**config.mk**
```make
export PLATFORM = asap7
export DESIGN_NAME = aes_sbox_share_ctrl_flat
export DESIGN_NICKNAME = d
export VERILOG_FILES = /design/src/rtl/aes_sbox_share_ctrl_if.sv /design/src/rtl/aes_sbox_share_ctrl.sv /design/src/flat_wrapper.sv
export SDC_FILE = /design/constraint.sdc
export NUM_CORES = 2
export LEC_CHECK = 0
export BUFFER_PORTS_ARGS = -buffer_cell BUFx4_ASAP7_75t_R
export CAP_MARGIN = 20
export CORE_MARGIN = 1
export CORE_UTILIZATION = 55
export CORNER = BC
export DETAILED_ROUTE_END_ITERATION = 12
export PLACE_DENSITY = 0.81
export SETUP_SLACK_MARGIN = 30.0
export SLEW_MARGIN = 20
export SYNTH_ARGS = -nofsm -noshare
export SYNTH_HDL_FRONTEND = slang
export SYNTH_SLANG_ARGS = --single-unit
```
**constraint.sdc**
```tcl
# times in ps, capacitances in fF
create_clock -name clk -period 2070 [get_ports clk]
set_input_delay 414 -clock clk [delete_from_list [all_inputs] [get_ports clk]]
set_output_delay 414 -clock clk [all_outputs]
set_load 1 [all_outputs]
```
**src/rtl/aes_sbox_share_ctrl_if.sv**
```systemverilog
// rtl/aes_sbox_share_ctrl_if.sv - request/response bundle between the two requesters and the shared S-box controller
interface aes_sbox_share_ctrl_if;
  logic         dataValid;
  logic         dataReady;
  logic [127:0] dataIn;
  logic         dataOutValid;
  logic [127:0] dataOut;
  logic         keyValid;
  logic         keyReady;
  logic [31:0]  keyIn;
  logic         keyOutValid;
  logic [31:0]  keyOut;
  logic         busy;

  modport master (
    output dataValid, dataIn, keyValid, keyIn,
    input  dataReady, dataOutValid, dataOut, keyReady, keyOutValid, keyOut, busy
  );

  modport slave (
    input  dataValid, dataIn, keyValid, keyIn,
    output dataReady, dataOutValid, dataOut, keyReady, keyOutValid, keyOut, busy
  );
endinterface

```
**src/rtl/aes_sbox_share_ctrl.sv**
```systemverilog
// rtl/aes_sbox_share_ctrl.sv - shares LANES AES S-boxes between SubBytes and SubWord requesters
module aes_sbox_share_ctrl #(
  parameter int LANES        = 4,
  parameter bit KEY_PRIORITY = 1'b0
) (
  input logic                  clk,
  input logic                  rst,
  aes_sbox_share_ctrl_if.slave bus
);

  localparam int N_DATA = 16 / LANES;
  localparam int N_KEY  = 4 / LANES;

  typedef enum logic [1:0] {S_IDLE, S_DATA, S_KEY} state_t;

  function automatic logic [7:0] gf_mul(input logic [7:0] a, input logic [7:0] b);
    logic [7:0] p;
    logic [7:0] x;
    p = 8'h00;
    x = a;
    for (int i = 0; i < 8; i++) begin
      if (b[i]) p = p ^ x;
      x = {x[6:0], 1'b0} ^ (x[7] ? 8'h1b : 8'h00);
    end
    return p;
  endfunction

  // Multiplicative inverse as x^254 followed by the AES affine transform.
  function automatic logic [7:0] aes_sbox_fun(input logic [7:0] x);
    logic [7:0] x2, x3, x12, x15, x240, inv;
    x2   = gf_mul(x, x);
    x3   = gf_mul(x2, x);
    x12  = gf_mul(gf_mul(x3, x3), gf_mul(x3, x3));
    x15  = gf_mul(x12, x3);
    x240 = gf_mul(x15, x15);
    x240 = gf_mul(x240, x240);
    x240 = gf_mul(x240, x240);
    x240 = gf_mul(x240, x240);
    inv  = gf_mul(gf_mul(x240, x12), x2);
    return inv ^ {inv[6:0], inv[7]} ^ {inv[5:0], inv[7:6]}
               ^ {inv[4:0], inv[7:5]} ^ {inv[3:0], inv[7:4]} ^ 8'h63;
  endfunction

  state_t       state, state_next;
  logic [3:0]   cnt;
  logic         last_grant;
  logic [127:0] op_reg;
  logic [127:0] res_reg;
  logic [127:0] res_next;
  logic [127:0] data_out;
  logic [31:0]  key_out;
  logic         data_out_valid;
  logic         key_out_valid;
  logic         grant_key;
  logic         grant_data;
  logic         data_ready;
  logic         key_ready;
  logic         hs_data;
  logic         hs_key;
  logic         last_beat;

  // last_grant: 1 = KEY, 0 = DATA
  assign grant_key  = bus.keyValid && (!bus.dataValid || KEY_PRIORITY || !last_grant);
  assign grant_data = bus.dataValid && !grant_key;
  assign hs_data    = bus.dataValid && data_ready;
  assign hs_key     = bus.keyValid && key_ready;
  assign last_beat  = (state == S_DATA) ? (cnt == 4'(N_DATA - 1)) : (cnt == 4'(N_KEY - 1));

  always_ff @(posedge clk or posedge rst) begin
    if (rst) state <= S_IDLE;
    else     state <= state_next;
  end

  always_comb begin
    state_next = state;
    case (state)
      S_IDLE: begin
        if (hs_data)     state_next = S_DATA;
        else if (hs_key) state_next = S_KEY;
      end
      S_DATA, S_KEY: if (last_beat) state_next = S_IDLE;
      default: state_next = S_IDLE;
    endcase
  end

  always_comb begin
    data_ready = (state == S_IDLE) && !rst && grant_data;
    key_ready  = (state == S_IDLE) && !rst && grant_key;
  end

  always_comb begin
    res_next = res_reg;
    for (int k = 0; k < LANES; k++) begin
      res_next[7'((int'(cnt) * LANES + k) * 8) +: 8] =
        aes_sbox_fun(op_reg[7'((int'(cnt) * LANES + k) * 8) +: 8]);
    end
  end

  always_ff @(posedge clk or posedge rst) begin
    if (rst) begin
      cnt            <= 4'd0;
      last_grant     <= 1'b1;
      op_reg         <= '0;
      res_reg        <= '0;
      data_out       <= '0;
      key_out        <= '0;
      data_out_valid <= 1'b0;
      key_out_valid  <= 1'b0;
    end else begin
      data_out_valid <= 1'b0;
      key_out_valid  <= 1'b0;
      if (state == S_IDLE) begin
        if (hs_data) begin
          op_reg     <= bus.dataIn;
          last_grant <= 1'b0;
          cnt        <= 4'd0;
        end else if (hs_key) begin
          op_reg     <= {96'h0, bus.keyIn};
          last_grant <= 1'b1;
          cnt        <= 4'd0;
        end
      end else begin
        res_reg <= res_next;
        cnt     <= cnt + 4'd1;
        if (last_beat) begin
          cnt <= 4'd0;
          if (state == S_DATA) begin
            data_out       <= res_next;
            data_out_valid <= 1'b1;
          end else begin
            key_out        <= res_next[31:0];
            key_out_valid  <= 1'b1;
          end
        end
      end
    end
  end

  assign bus.dataReady    = data_ready;
  assign bus.keyReady     = key_ready;
  assign bus.dataOut      = data_out;
  assign bus.keyOut       = key_out;
  assign bus.dataOutValid = data_out_valid;
  assign bus.keyOutValid  = key_out_valid;
  assign bus.busy         = (state != S_IDLE);

endmodule

```
**src/flat_wrapper.sv**
```systemverilog
// flat-port wrapper written by rule: the top's interface ports become plain ports
module aes_sbox_share_ctrl_flat 
#(
  parameter int LANES        = 4,
  parameter bit KEY_PRIORITY = 1'b0
)
  (clk, rst, bus_dataValid, bus_dataIn, bus_keyValid, bus_keyIn, bus_dataReady, bus_dataOutValid, bus_dataOut, bus_keyReady, bus_keyOutValid, bus_keyOut, bus_busy);
  aes_sbox_share_ctrl_if bus_i ();
  input logic clk;
  input logic rst;
  input wire logic [$bits(bus_i.dataValid)-1:0] bus_dataValid;
  input wire logic [$bits(bus_i.dataIn)-1:0] bus_dataIn;
  input wire logic [$bits(bus_i.keyValid)-1:0] bus_keyValid;
  input wire logic [$bits(bus_i.keyIn)-1:0] bus_keyIn;
  output wire logic [$bits(bus_i.dataReady)-1:0] bus_dataReady;
  output wire logic [$bits(bus_i.dataOutValid)-1:0] bus_dataOutValid;
  output wire logic [$bits(bus_i.dataOut)-1:0] bus_dataOut;
  output wire logic [$bits(bus_i.keyReady)-1:0] bus_keyReady;
  output wire logic [$bits(bus_i.keyOutValid)-1:0] bus_keyOutValid;
  output wire logic [$bits(bus_i.keyOut)-1:0] bus_keyOut;
  output wire logic [$bits(bus_i.busy)-1:0] bus_busy;
  assign bus_i.dataValid = bus_dataValid;
  assign bus_i.dataIn = bus_dataIn;
  assign bus_i.keyValid = bus_keyValid;
  assign bus_i.keyIn = bus_keyIn;
  assign bus_dataReady = bus_i.dataReady;
  assign bus_dataOutValid = bus_i.dataOutValid;
  assign bus_dataOut = bus_i.dataOut;
  assign bus_keyReady = bus_i.keyReady;
  assign bus_keyOutValid = bus_i.keyOutValid;
  assign bus_keyOut = bus_i.keyOut;
  assign bus_busy = bus_i.busy;
  aes_sbox_share_ctrl #(.LANES(LANES), .KEY_PRIORITY(KEY_PRIORITY)) u_core (.clk(clk), .rst(rst), .bus(bus_i));
endmodule
```
**asap7_excerpts/config.mk**
```make
# Excerpt of asap7/config.mk
# The design's config.mk overrides what is set with ?=.
export DONT_USE_CELLS          = *x1p*_ASAP7* *xp*_ASAP7*
export DONT_USE_CELLS          += SDF* ICG*
export IO_PLACER_H             ?= M4
export IO_PLACER_V             ?= M5
export PLACE_DENSITY ?= 0.60
export MIN_ROUTING_LAYER       ?= M2
export MIN_CLK_ROUTING_LAYER   ?= M4
export MAX_ROUTING_LAYER       ?= M7
```
**asap7_excerpts/tech.lef**
```lef
# Excerpt of asap7/lef/asap7_tech_1x_201209.lef
LAYER M1
  TYPE ROUTING ;
  DIRECTION VERTICAL ;
  PITCH 0.036 ;
  WIDTH 0.018 ;
END M1
LAYER M2
  TYPE ROUTING ;
  DIRECTION HORIZONTAL ;
  WIDTH 0.018 ;
  PITCH 0.045 0.036 ;
END M2
LAYER M3
  TYPE ROUTING ;
  DIRECTION VERTICAL ;
  PITCH 0.036 ;
  WIDTH 0.018 ;
END M3
LAYER M4
  TYPE ROUTING ;
  DIRECTION HORIZONTAL ;
  PITCH 0.048 ;
  WIDTH 0.024 ;
END M4
LAYER M5
  TYPE ROUTING ;
  DIRECTION VERTICAL ;
  PITCH 0.048 ;
  WIDTH 0.024 ;
END M5
LAYER M6
  TYPE ROUTING ;
  DIRECTION HORIZONTAL ;
  PITCH 0.064 ;
  WIDTH 0.032 ;
END M6
LAYER M7
  TYPE ROUTING ;
  DIRECTION VERTICAL ;
  PITCH 0.064 ;
  WIDTH 0.032 ;
  TYPE ROUTING ;
  DIRECTION VERTICAL ;
END M7
# Excerpt of asap7/lef/asap7sc7p5t_28_R_1x_220121a.lef
SITE asap7sc7p5t
  CLASS CORE ;
  SIZE 0.054 BY 0.270 ;
END asap7sc7p5t
```
**asap7_excerpts/setRC.tcl**
```tcl
# Excerpt of asap7/setRC.tcl
# kohm/um and fF/um, for estimates until the routed wires are extracted.
set_layer_rc -layer M2 -resistance 4.62311E-02 -capacitance 1.84542E-01
set_layer_rc -layer M3 -resistance 3.63251E-02 -capacitance 1.53955E-01
set_layer_rc -layer M4 -resistance 2.03083E-02 -capacitance 1.89434E-01
set_layer_rc -layer M5 -resistance 1.93005E-02 -capacitance 1.71593E-01
set_layer_rc -layer M6 -resistance 1.18619E-02 -capacitance 1.76146E-01
set_layer_rc -layer M7 -resistance 1.25311E-02 -capacitance 1.47030E-01
set_wire_rc -signal -resistance 3.23151E-02 -capacitance 1.73323E-01
set_wire_rc -clock -resistance 5.13971E-02 -capacitance 1.44549E-01
```
**asap7_excerpts/cells.lib**
```liberty
/* An excerpt, not the whole library; the values are those that the flow read. Cells: for some kinds
   of gate, the type with the most instances after synthesis. Some cells of the worst setup path
   after synthesis are included. Some of that path's arcs have their delay table, with only the
   index points near the path's slews and loads. Where several tables fit an arc's edges, the
   slowest sets its delay; tables that set no delay on this path are left out. The other tables are
   samples, cut to their first index points. All files have the units and conditions of the first.
   Everything else is left out. */
/* asap7/lib/NLDM/asap7sc7p5t_AO_RVT_FF_nldm_211120.lib.gz */
library (asap7sc7p5t_AO_RVT_FF_nldm_211120) {
  delay_model : table_lookup;
  capacitive_load_unit (1,ff);
  leakage_power_unit : "1pW";
  time_unit : "1ps";
  voltage_unit : "1V";
  nom_temperature : 0;
  nom_voltage : 0.77;
  operating_conditions (PVT_0P77V_0C) {
    process : 1;
    temperature : 0;
    voltage : 0.77;
  }
  lu_table_template (delay_template_7x7_x1) {
    variable_1 : input_net_transition;
    variable_2 : total_output_net_capacitance;
  }
  cell (AO21x1_ASAP7_75t_R) {
    area : 0.08748;
    leakage_power () {
      value : 82.0151;
    }
    pin (Y) {
      direction : output;
      function : "(A1 * A2) + (B)";
      timing () {
        related_pin : "A1";
        timing_sense : positive_unate;
        timing_type : combinational;
        cell_fall (delay_template_7x7_x1) {
          index_1 ("10, 20");
          index_2 ("2.88, 5.76");
          values ( \
            "21.7202, 28.649", \
            "24.6215, 31.5558" \
          );
        }
      }
    }
    pin (A1) {
      direction : input;
      capacitance : 0.620008;
    }
    pin (A2) {
      direction : input;
      capacitance : 0.634173;
    }
    pin (B) {
      direction : input;
      capacitance : 0.634463;
    }
  }
}
/* asap7/lib/NLDM/asap7sc7p5t_INVBUF_RVT_FF_nldm_220122.lib.gz */
library (asap7sc7p5t_INVBUF_RVT_FF_nldm_211120) {
  lu_table_template (delay_template_7x7_x1) {
    variable_1 : input_net_transition;
    variable_2 : total_output_net_capacitance;
  }
  cell (BUFx2_ASAP7_75t_R) {
    area : 0.0729;
    leakage_power () {
      value : 86.9786;
    }
    pin (Y) {
      direction : output;
      function : "A";
    }
    pin (A) {
      direction : input;
      capacitance : 0.577042;
    }
  }
  cell (BUFx3_ASAP7_75t_R) {
    area : 0.08748;
    pin (Y) {
      direction : output;
      function : "A";
      timing () {
        related_pin : "A";
        timing_sense : positive_unate;
        timing_type : combinational;
        cell_fall (delay_template_7x7_x1) {
          index_1 ("5, 10, 20");
          index_2 ("5.76, 11.52");
          values ( \
            "16.5021, 21.2998", \
            "18.1104, 22.91", \
            "21.196, 26.0084" \
          );
        }
      }
    }
    pin (A) {
      direction : input;
      capacitance : 0.693513;
    }
  }
  cell (INVx3_ASAP7_75t_R) {
    area : 0.0729;
    pin (Y) {
      direction : output;
      function : "!A";
      timing () {
        related_pin : "A";
        timing_sense : negative_unate;
        timing_type : combinational;
        cell_fall (delay_template_7x7_x1) {
          index_1 ("10, 20, 40, 80");
          index_2 ("2.88, 5.76, 11.52");
          values ( \
            "6.47355, 8.99894, 13.435", \
            "8.23703, 11.5694, 16.7122", \
            "10.3766, 14.8628, 21.7159", \
            "12.9761, 18.9832, 28.1473" \
          );
        }
      }
    }
    pin (A) {
      direction : input;
      capacitance : 1.95945;
    }
  }
}
/* asap7/lib/NLDM/asap7sc7p5t_OA_RVT_FF_nldm_211120.lib.gz */
library (asap7sc7p5t_OA_RVT_FF_nldm_211120) {
  lu_table_template (delay_template_7x7_x1) {
    variable_1 : input_net_transition;
    variable_2 : total_output_net_capacitance;
  }
  cell (OAI21x1_ASAP7_75t_R) {
    area : 0.11664;
    pin (Y) {
      direction : output;
      function : "(!A1 * !A2) + (!B)";
      timing () {
        related_pin : "B";
        timing_sense : negative_unate;
        timing_type : combinational;
        when : "(!A1 * A2)";
        cell_rise (delay_template_7x7_x1) {
          index_1 ("10, 20");
          index_2 ("5.76, 11.52");
          values ( \
            "13.1404, 20.8487", \
            "16.6274, 24.3531" \
          );
        }
      }
    }
    pin (A1) {
      direction : input;
      capacitance : 1.23921;
    }
    pin (A2) {
      direction : input;
      capacitance : 1.07892;
    }
    pin (B) {
      direction : input;
      capacitance : 1.37889;
    }
  }
}
/* asap7/lib/NLDM/asap7sc7p5t_SIMPLE_RVT_FF_nldm_211120.lib.gz */
library (asap7sc7p5t_SIMPLE_RVT_FF_nldm_250407) {
  lu_table_template (delay_template_7x7) {
    variable_1 : input_net_transition;
    variable_2 : total_output_net_capacitance;
  }
  power_lut_template (power_template_7x7) {
    variable_1 : input_transition_time;
    variable_2 : total_output_net_capacitance;
  }
  cell (AND2x2_ASAP7_75t_R) {
    area : 0.08748;
    cell_leakage_power : 91.3895;
    leakage_power () {
      value : 91.3895;
    }
    pin (Y) {
      direction : output;
      function : "(A * B)";
    }
    pin (A) {
      direction : input;
      capacitance : 0.565527;
    }
    pin (B) {
      direction : input;
      capacitance : 0.577011;
    }
  }
  cell (NAND2x1_ASAP7_75t_R) {
    area : 0.08748;
    cell_leakage_power : 73.0228;
    leakage_power () {
      value : 73.0228;
    }
    pin (Y) {
      direction : output;
      function : "(!A) + (!B)";
    }
    pin (A) {
      direction : input;
      capacitance : 1.07898;
    }
    pin (B) {
      direction : input;
      capacitance : 1.08055;
    }
  }
  cell (OR4x1_ASAP7_75t_R) {
    area : 0.10206;
    pin (Y) {
      direction : output;
      function : "(A) + (B) + (C) + (D)";
      timing () {
        related_pin : "A";
        timing_sense : positive_unate;
        timing_type : combinational;
        cell_fall (delay_template_7x7) {
          index_1 ("20, 40");
          index_2 ("0.72, 1.44");
          values ( \
            "25.4538, 28.3186", \
            "30.3312, 33.297" \
          );
        }
      }
    }
    pin (A) {
      direction : input;
      capacitance : 0.65693;
    }
    pin (B) {
      direction : input;
      capacitance : 0.613645;
    }
    pin (C) {
      direction : input;
      capacitance : 0.612334;
    }
    pin (D) {
      direction : input;
      capacitance : 0.630443;
    }
  }
  cell (XNOR2x2_ASAP7_75t_R) {
    area : 0.16038;
    cell_leakage_power : 154.365;
    leakage_power () {
      value : 154.365;
    }
    pin (Y) {
      direction : output;
      function : "(A * B) + (!A * !B)";
      timing () {
        related_pin : "A";
        timing_sense : non_unate;
        timing_type : combinational;
        cell_rise (delay_template_7x7) {
          index_1 ("5, 10");
          index_2 ("1.44, 2.88");
          values ( \
            "20.7353, 23.0027", \
            "21.8907, 24.1635" \
          );
        }
      }
      internal_power () {
        related_pin : "B";
        rise_power (power_template_7x7) {
          index_1 ("5, 10");
          index_2 ("1.44, 2.88");
          values ( \
            "1.28126, 1.30148", \
            "1.26902, 1.28803" \
          );
        }
      }
    }
    pin (A) {
      direction : input;
      capacitance : 1.08224;
    }
    pin (B) {
      direction : input;
      capacitance : 1.01434;
    }
  }
}
/* asap7/lib/NLDM/asap7sc7p5t_SEQ_RVT_FF_nldm_220123.lib */
library (asap7sc7p5t_SEQ_RVT_FF_nldm_220123) {
  lu_table_template (delay_template_7x7) {
    variable_1 : input_net_transition;
    variable_2 : total_output_net_capacitance;
  }
  cell (DFFASRHQNx1_ASAP7_75t_R) {
    area : 0.37908;
    pin (QN) {
      direction : output;
      function : "IQN";
      timing () {
        related_pin : "CLK";
        timing_sense : non_unate;
        timing_type : rising_edge;
        cell_rise (delay_template_7x7) {
          index_1 ("5, 10");
          index_2 ("1.44, 2.88, 5.76");
          values ( \
            "40.4758, 46.3054, 55.9834", \
            "42.001, 47.8334, 57.5094" \
          );
        }
      }
    }
    pin (CLK) {
      direction : input;
      capacitance : 0.503152;
    }
    pin (D) {
      direction : input;
      capacitance : 0.623429;
    }
    pin (RESETN) {
      direction : input;
      capacitance : 0.802909;
    }
    pin (SETN) {
      direction : input;
      capacitance : 1.16446;
    }
    ff (IQN,IQNN) {
      clear : "!SETN";
      clocked_on : "CLK";
      next_state : "!D";
      preset : "!RESETN";
    }
  }
}
```
Cells and area after synthesis, for the excerpt's cell types
Instances and area: XNOR2x2 (count 1483, total area 237.844 µm²); AND2x2 (count 858, total area 75.058 µm²); NAND2x1 (count 538, total area 47.064 µm²); AO21x1 (count 457, total area 39.978 µm²); BUFx2 (count 377, total area 27.483 µm²); DFFASRHQNx1 (count 233, total area 88.326 µm²); OAI21x1 (count 106, total area 12.364 µm²); OR4x1 (count 76, total area 7.757 µm²); BUFx3 (count 39, total area 3.412 µm²); INVx3 (count 1, total area 0.073 µm²); other types (48) (count 2763, total area 309.271 µm²); all cells (count 6931, total area 848.629 µm²).

Cell delays on the worst setup path before layout
No wires, ideal clock.

Path kind: register to register. Clock arrival at the launching flip-flop: 0.0 ps.

Arcs: DFFASRHQNx1 (arc CLK -> QN, edges rise -> rise, input transition 0.0 ps, fanout 5, load 4.64 fF, arc delay 50.7 ps, output arrival 50.7 ps); INVx3 (arc A -> Y, edges rise -> fall, input transition 37.4 ps, fanout 10, load 8.89 fF, arc delay 18.1 ps, output arrival 68.7 ps); BUFx4f (arc A -> Y, edges fall -> fall, input transition 22.8 ps, fanout 10, load 7.32 fF, arc delay 21.4 ps, output arrival 90.1 ps); BUFx3 (arc A -> Y, edges fall -> fall, input transition 12.8 ps, fanout 10, load 8.99 fF, arc delay 21.7 ps, output arrival 111.8 ps); BUFx2 (arc A -> Y, edges fall -> fall, input transition 18.0 ps, fanout 10, load 8.53 fF, arc delay 26.9 ps, output arrival 138.7 ps); BUFx2 (arc A -> Y, edges fall -> fall, input transition 24.1 ps, fanout 10, load 7.88 fF, arc delay 27.7 ps, output arrival 166.4 ps); OR4x1 (arc A -> Y, edges fall -> fall, input transition 22.7 ps, fanout 1, load 1.38 fF, arc delay 28.7 ps, output arrival 195.1 ps); OAI21x1 (arc B -> Y, edges fall -> rise, input transition 13.5 ps, fanout 8, load 7.57 fF, arc delay 16.8 ps, output arrival 211.9 ps); AND3x1 (arc C -> Y, edges rise -> rise, input transition 49.8 ps, fanout 1, load 1.24 fF, arc delay 23.3 ps, output arrival 235.2 ps); OAI21x1 (arc A1 -> Y, edges rise -> fall, input transition 12.8 ps, fanout 2, load 1.95 fF, arc delay 9.7 ps, output arrival 244.9 ps); AO21x2 (arc A1 -> Y, edges fall -> fall, input transition 14.5 ps, fanout 7, load 5.38 fF, arc delay 26.3 ps, output arrival 271.2 ps); AO21x1 (arc A1 -> Y, edges fall -> fall, input transition 17.6 ps, fanout 5, load 4.58 fF, arc delay 28.0 ps, output arrival 299.3 ps); (+44 left out); XOR2x2 (arc A -> Y, edges fall -> rise, input transition 21.1 ps, fanout 5, load 4.79 fF, arc delay 33.4 ps, output arrival 1327.2 ps); XOR2x2 (arc A -> Y, edges rise -> rise, input transition 18.8 ps, fanout 8, load 6.13 fF, arc delay 34.9 ps, output arrival 1362.0 ps); XOR2x2 (arc B -> Y, edges rise -> rise, input transition 22.5 ps, fanout 1, load 0.58 fF, arc delay 27.3 ps, output arrival 1389.4 ps); AND2x2 (arc B -> Y, edges rise -> rise, input transition 6.7 ps, fanout 1, load 1.08 fF, arc delay 14.4 ps, output arrival 1403.8 ps); XNOR2x2 (arc A -> Y, edges rise -> rise, input transition 7.6 ps, fanout 1, load 1.08 fF, arc delay 20.8 ps, output arrival 1424.5 ps); XNOR2x2 (arc A -> Y, edges rise -> fall, input transition 7.9 ps, fanout 1, load 1.08 fF, arc delay 24.6 ps, output arrival 1449.1 ps); XNOR2x2 (arc A -> Y, edges fall -> rise, input transition 7.7 ps, fanout 2, load 2.03 fF, arc delay 22.3 ps, output arrival 1471.4 ps); XNOR2x2 (arc B -> Y, edges rise -> fall, input transition 10.6 ps, fanout 1, load 1.08 fF, arc delay 25.2 ps, output arrival 1496.6 ps); XOR2x2 (arc B -> Y, edges fall -> rise, input transition 7.7 ps, fanout 3, load 3.10 fF, arc delay 27.6 ps, output arrival 1524.2 ps); XNOR2x2 (arc A -> Y, edges rise -> fall, input transition 13.9 ps, fanout 3, load 3.56 fF, arc delay 30.3 ps, output arrival 1554.6 ps); NAND2x1 (arc B -> Y, edges fall -> rise, input transition 13.8 ps, fanout 1, load 0.64 fF, arc delay 8.4 ps, output arrival 1563.0 ps); OA21x2 (arc B -> Y, edges rise -> rise, input transition 13.9 ps, fanout 1, load 0.62 fF, arc delay 16.4 ps, output arrival 1579.4 ps).

Arrival time: 1579.4 ps. Required time: 2055.3 ps. Path slack: 476.0 ps.

==> flow_summary.toml <==
[outcome]
outcome = "complete, no violations"

[logic_synthesis]
netlist_area_um2 = 848.6
syn_area_per_cell_um2 = 0.1224
async_reset_ff_share_pct = 100.0
synth.distinct_cells = 58
yosys_warnings = 1
yosysSeqAreaShare_pct = 10.41
synth_cells = 6931
synth_seq_cells = 233
ys.flop_type = "DFFASRHQNx1"

[clock_tree]
insertion_delay_ps = 68
cts_tree = "built"
clockBufferDepth = 3
numCtsBuffers = 14
cts_resized = 0
cts_htree_levels = 1
holdBufCountCts = 0
cts.clk_slew.worst_paths_ps = 16
root_buffer = "BUFx8"
cts_setup_buffers = 0
cts.sinks = 233

[routing]
dr_total_vias = 62731
dr_wl_m3_mm = 10.11
viasPerCell = 8.463
m2_length_mm = 6.782
drt_pre_antenna_iters = 6
drc = 0
ant_nets = 0
routed_wl_mm = 19.38
wire_per_inst_um = 2.615
wl_m4_mm = 2.071
drt_iter0_markers = 1388

[sta]
period_share_pct = 95.47
fmax_ghz = 0.5060
final.setup.tns_ps = 0
drv_slew = 0
hold_viol_final = 0
rsz0062_at_grt = "no"
relSlewSlack_pct = 19.17
period_needed_ps = 1976
skew_ps = 6.193
tightest_slew_ps = 258.7
finalSetupViolations = 0

[worst_setup_path]
required_ps = 2123
start_kind = "flop"
r2r_slack_ps = 94
setup.worst_path.end_class = "flop"
arrival_ps = 2029
critical_path.max_fanout = 67
cpLargestDelayFamily = "XOR/XNOR gates"
r2r_cells = 67
worst-path-stages = 67
slowest_delay_ps = 58
crit_type = "flop to flop"
crit_top_cell = "XNOR2x2"
slowest_stage = "DFFASRHQNx1"
crit_buf_inv = 6

[global_routing]
grt_usage_pct = 13.02
grt_pass1_wl_mm = 29.40
grt_pass1_vias = 55320
grt_max_degree = 118
grt_overflow_total = 0

[die]
io_pins = 329
die_y_um = 41.28
fp-row-count = 145
initial_utilization_pct = 55.29
dieWidth_um = 41.28
die-area_um2 = 1704
core-area_um2 = 1535

[finish]
syn_to_final_growth_pct = 2.414
num_antenna_cells = 0
final_nets = 7208
final_cell_mix = "1483 x XNOR2x2, 858 x AND2x2, 538 x NAND2x1, 457 x AO21x1, 362 x INVx1"
final_common_cell = "XNOR2x2"
drive_above_1_share_pct = 50.66

[placement]
dp_hpwl_mm = 14.83
io_buffers = 200
place_congestion = 0.6182

[hold_path]
hold_path.class = "flop to flop"
hold_path_depth = 1

[flow_run]
max_cap_violations = 0
-- cell usage after synthesis (4+ instances only) --
library cell / n / area (µm²)
INVx1: 364 / 15.92
NAND2x2: 6 / 0.8748
OR2x2: 103 / 9.010
OR3x1: 237 / 20.73
DFFASRHQNx1: 233 / 88.33
AND3x1: 261 / 22.83
OA31x2: 18 / 3.937
AND2x2: 858 / 75.06
AO31x2: 18 / 4.199
XNOR2x1: 88 / 15.40
OA33x2: 8 / 1.166
AO221x1: 59 / 8.602
AOI211x1: 67 / 11.72
OAI22x1: 27 / 3.937
AO32x1: 65 / 7.582
AOI22x1: 27 / 3.937
AOI21x1: 123 / 14.35
OR4x1: 76 / 7.757
NOR3x1: 46 / 7.377
NAND2x1: 538 / 47.06
AND2x4: 9 / 1.312
AO21x1: 457 / 39.98
XOR2x2: 202 / 32.40
AO211x2: 44 / 10.26
OR5x1: 8 / 0.9331
XNOR2x2: 1483 / 237.8
OA211x2: 112 / 13.06
OA21x2: 358 / 36.54
AOI221x1: 15 / 3.062
OR3x2: 5 / 0.5103
AO22x1: 73 / 9.579
AND5x1: 19 / 2.216
AO222x2: 36 / 6.299
BUFx3: 39 / 3.412
AND3x2: 5 / 0.5103
BUFx4f: 9 / 1.050
NAND3x1: 70 / 11.23
AO21x2: 13 / 1.327
BUFx12f: 4 / 1.050
NOR2x1: 152 / 13.30
AND4x1: 70 / 7.144
BUFx2: 377 / 27.48
BUFx6f: 6 / 0.8748
OAI21x1: 106 / 12.36
OA22x2: 16 / 2.333
-- layer usage --
layer  up-vias  share of wire [%]  GRT usage [%]
M6           5              0.015       0.003627
M1       23248                  -              -
M4         386                 11          2.271
M2       34958                 35          29.94
M7           -              0.026        0.02590
M3        4127                 52          28.65
M5           7                2.1          1.765
-- layout make-up --
class                   count  area [µm²]
flip-flops and latches    233       88.33
tie cells                 297       12.99
multi-input cells        5891       710.0
repair buffers            237       24.93
well taps                 363       10.59
inverters                 370       16.43
clock inverters             4       1.400
fillers                  7673       665.7
clock buffers              17       4.476
-- cells by family after synthesis --
kind of cell | synth area share, %
DFF | 10.41
AOI/OAI and AO/OA | 22.95
buffers and inverters | 5.920
other | 0.01031
and+or+nand+nor | 26.98
adders and majority gates | 0.03093
xor gates and xnor gates | 33.70
-- worst register-to-register path, delay by kind of cell, from the launching register on --
kind | cells | stage delay [ps]
simple gates | 13 | 415
flops | 1 | 58
xor+xnor | 28 | 832
buf+inv | 6 | 206
compound gates | 20 | 452
-- path summary, 6_finish.rpt --
kind | end | start
worst min register to register | u_core.bus.dataOut[0]$_DFFE_PP0P_ | u_core.bus.dataOut[0]$_DFFE_PP0P_
max in group asynchronous | u_core.res_reg[58]$_DFFE_PP0N_ | rst
worst max-delay path | u_core.res_reg[54]$_DFFE_PP0N_ | u_core.cnt[0]$_DFFE_PP0P_
min in group asynchronous | u_core.op_reg[13]$_DFFE_PP0P_ | rst
worst max register to register | u_core.res_reg[54]$_DFFE_PP0N_ | u_core.cnt[0]$_DFFE_PP0P_
worst min-delay path | u_core.bus.dataOut[0]$_DFFE_PP0P_ | u_core.bus.dataOut[0]$_DFFE_PP0P_
-- through the flow --
step	hold slack [ps]	worst slack [ps]	utilization, %	instances	area [µm²]
after floorplan	36.88	476.0	-	7226	861.5
after global placement	38.02	154.9	56.14	7385	861.7
after detailed placement	38.42	147.2	56.14	7385	861.7
after CTS	38.85	138.0	56.52	7406	867.5
after global routing	39.72	74.24	56.63	7412	869.1
final	38.69	93.67	56.63	7412	869.1
Power is not shown: default switching activity piles up to over one toggle a cycle in this logic, so the estimate is an artifact.
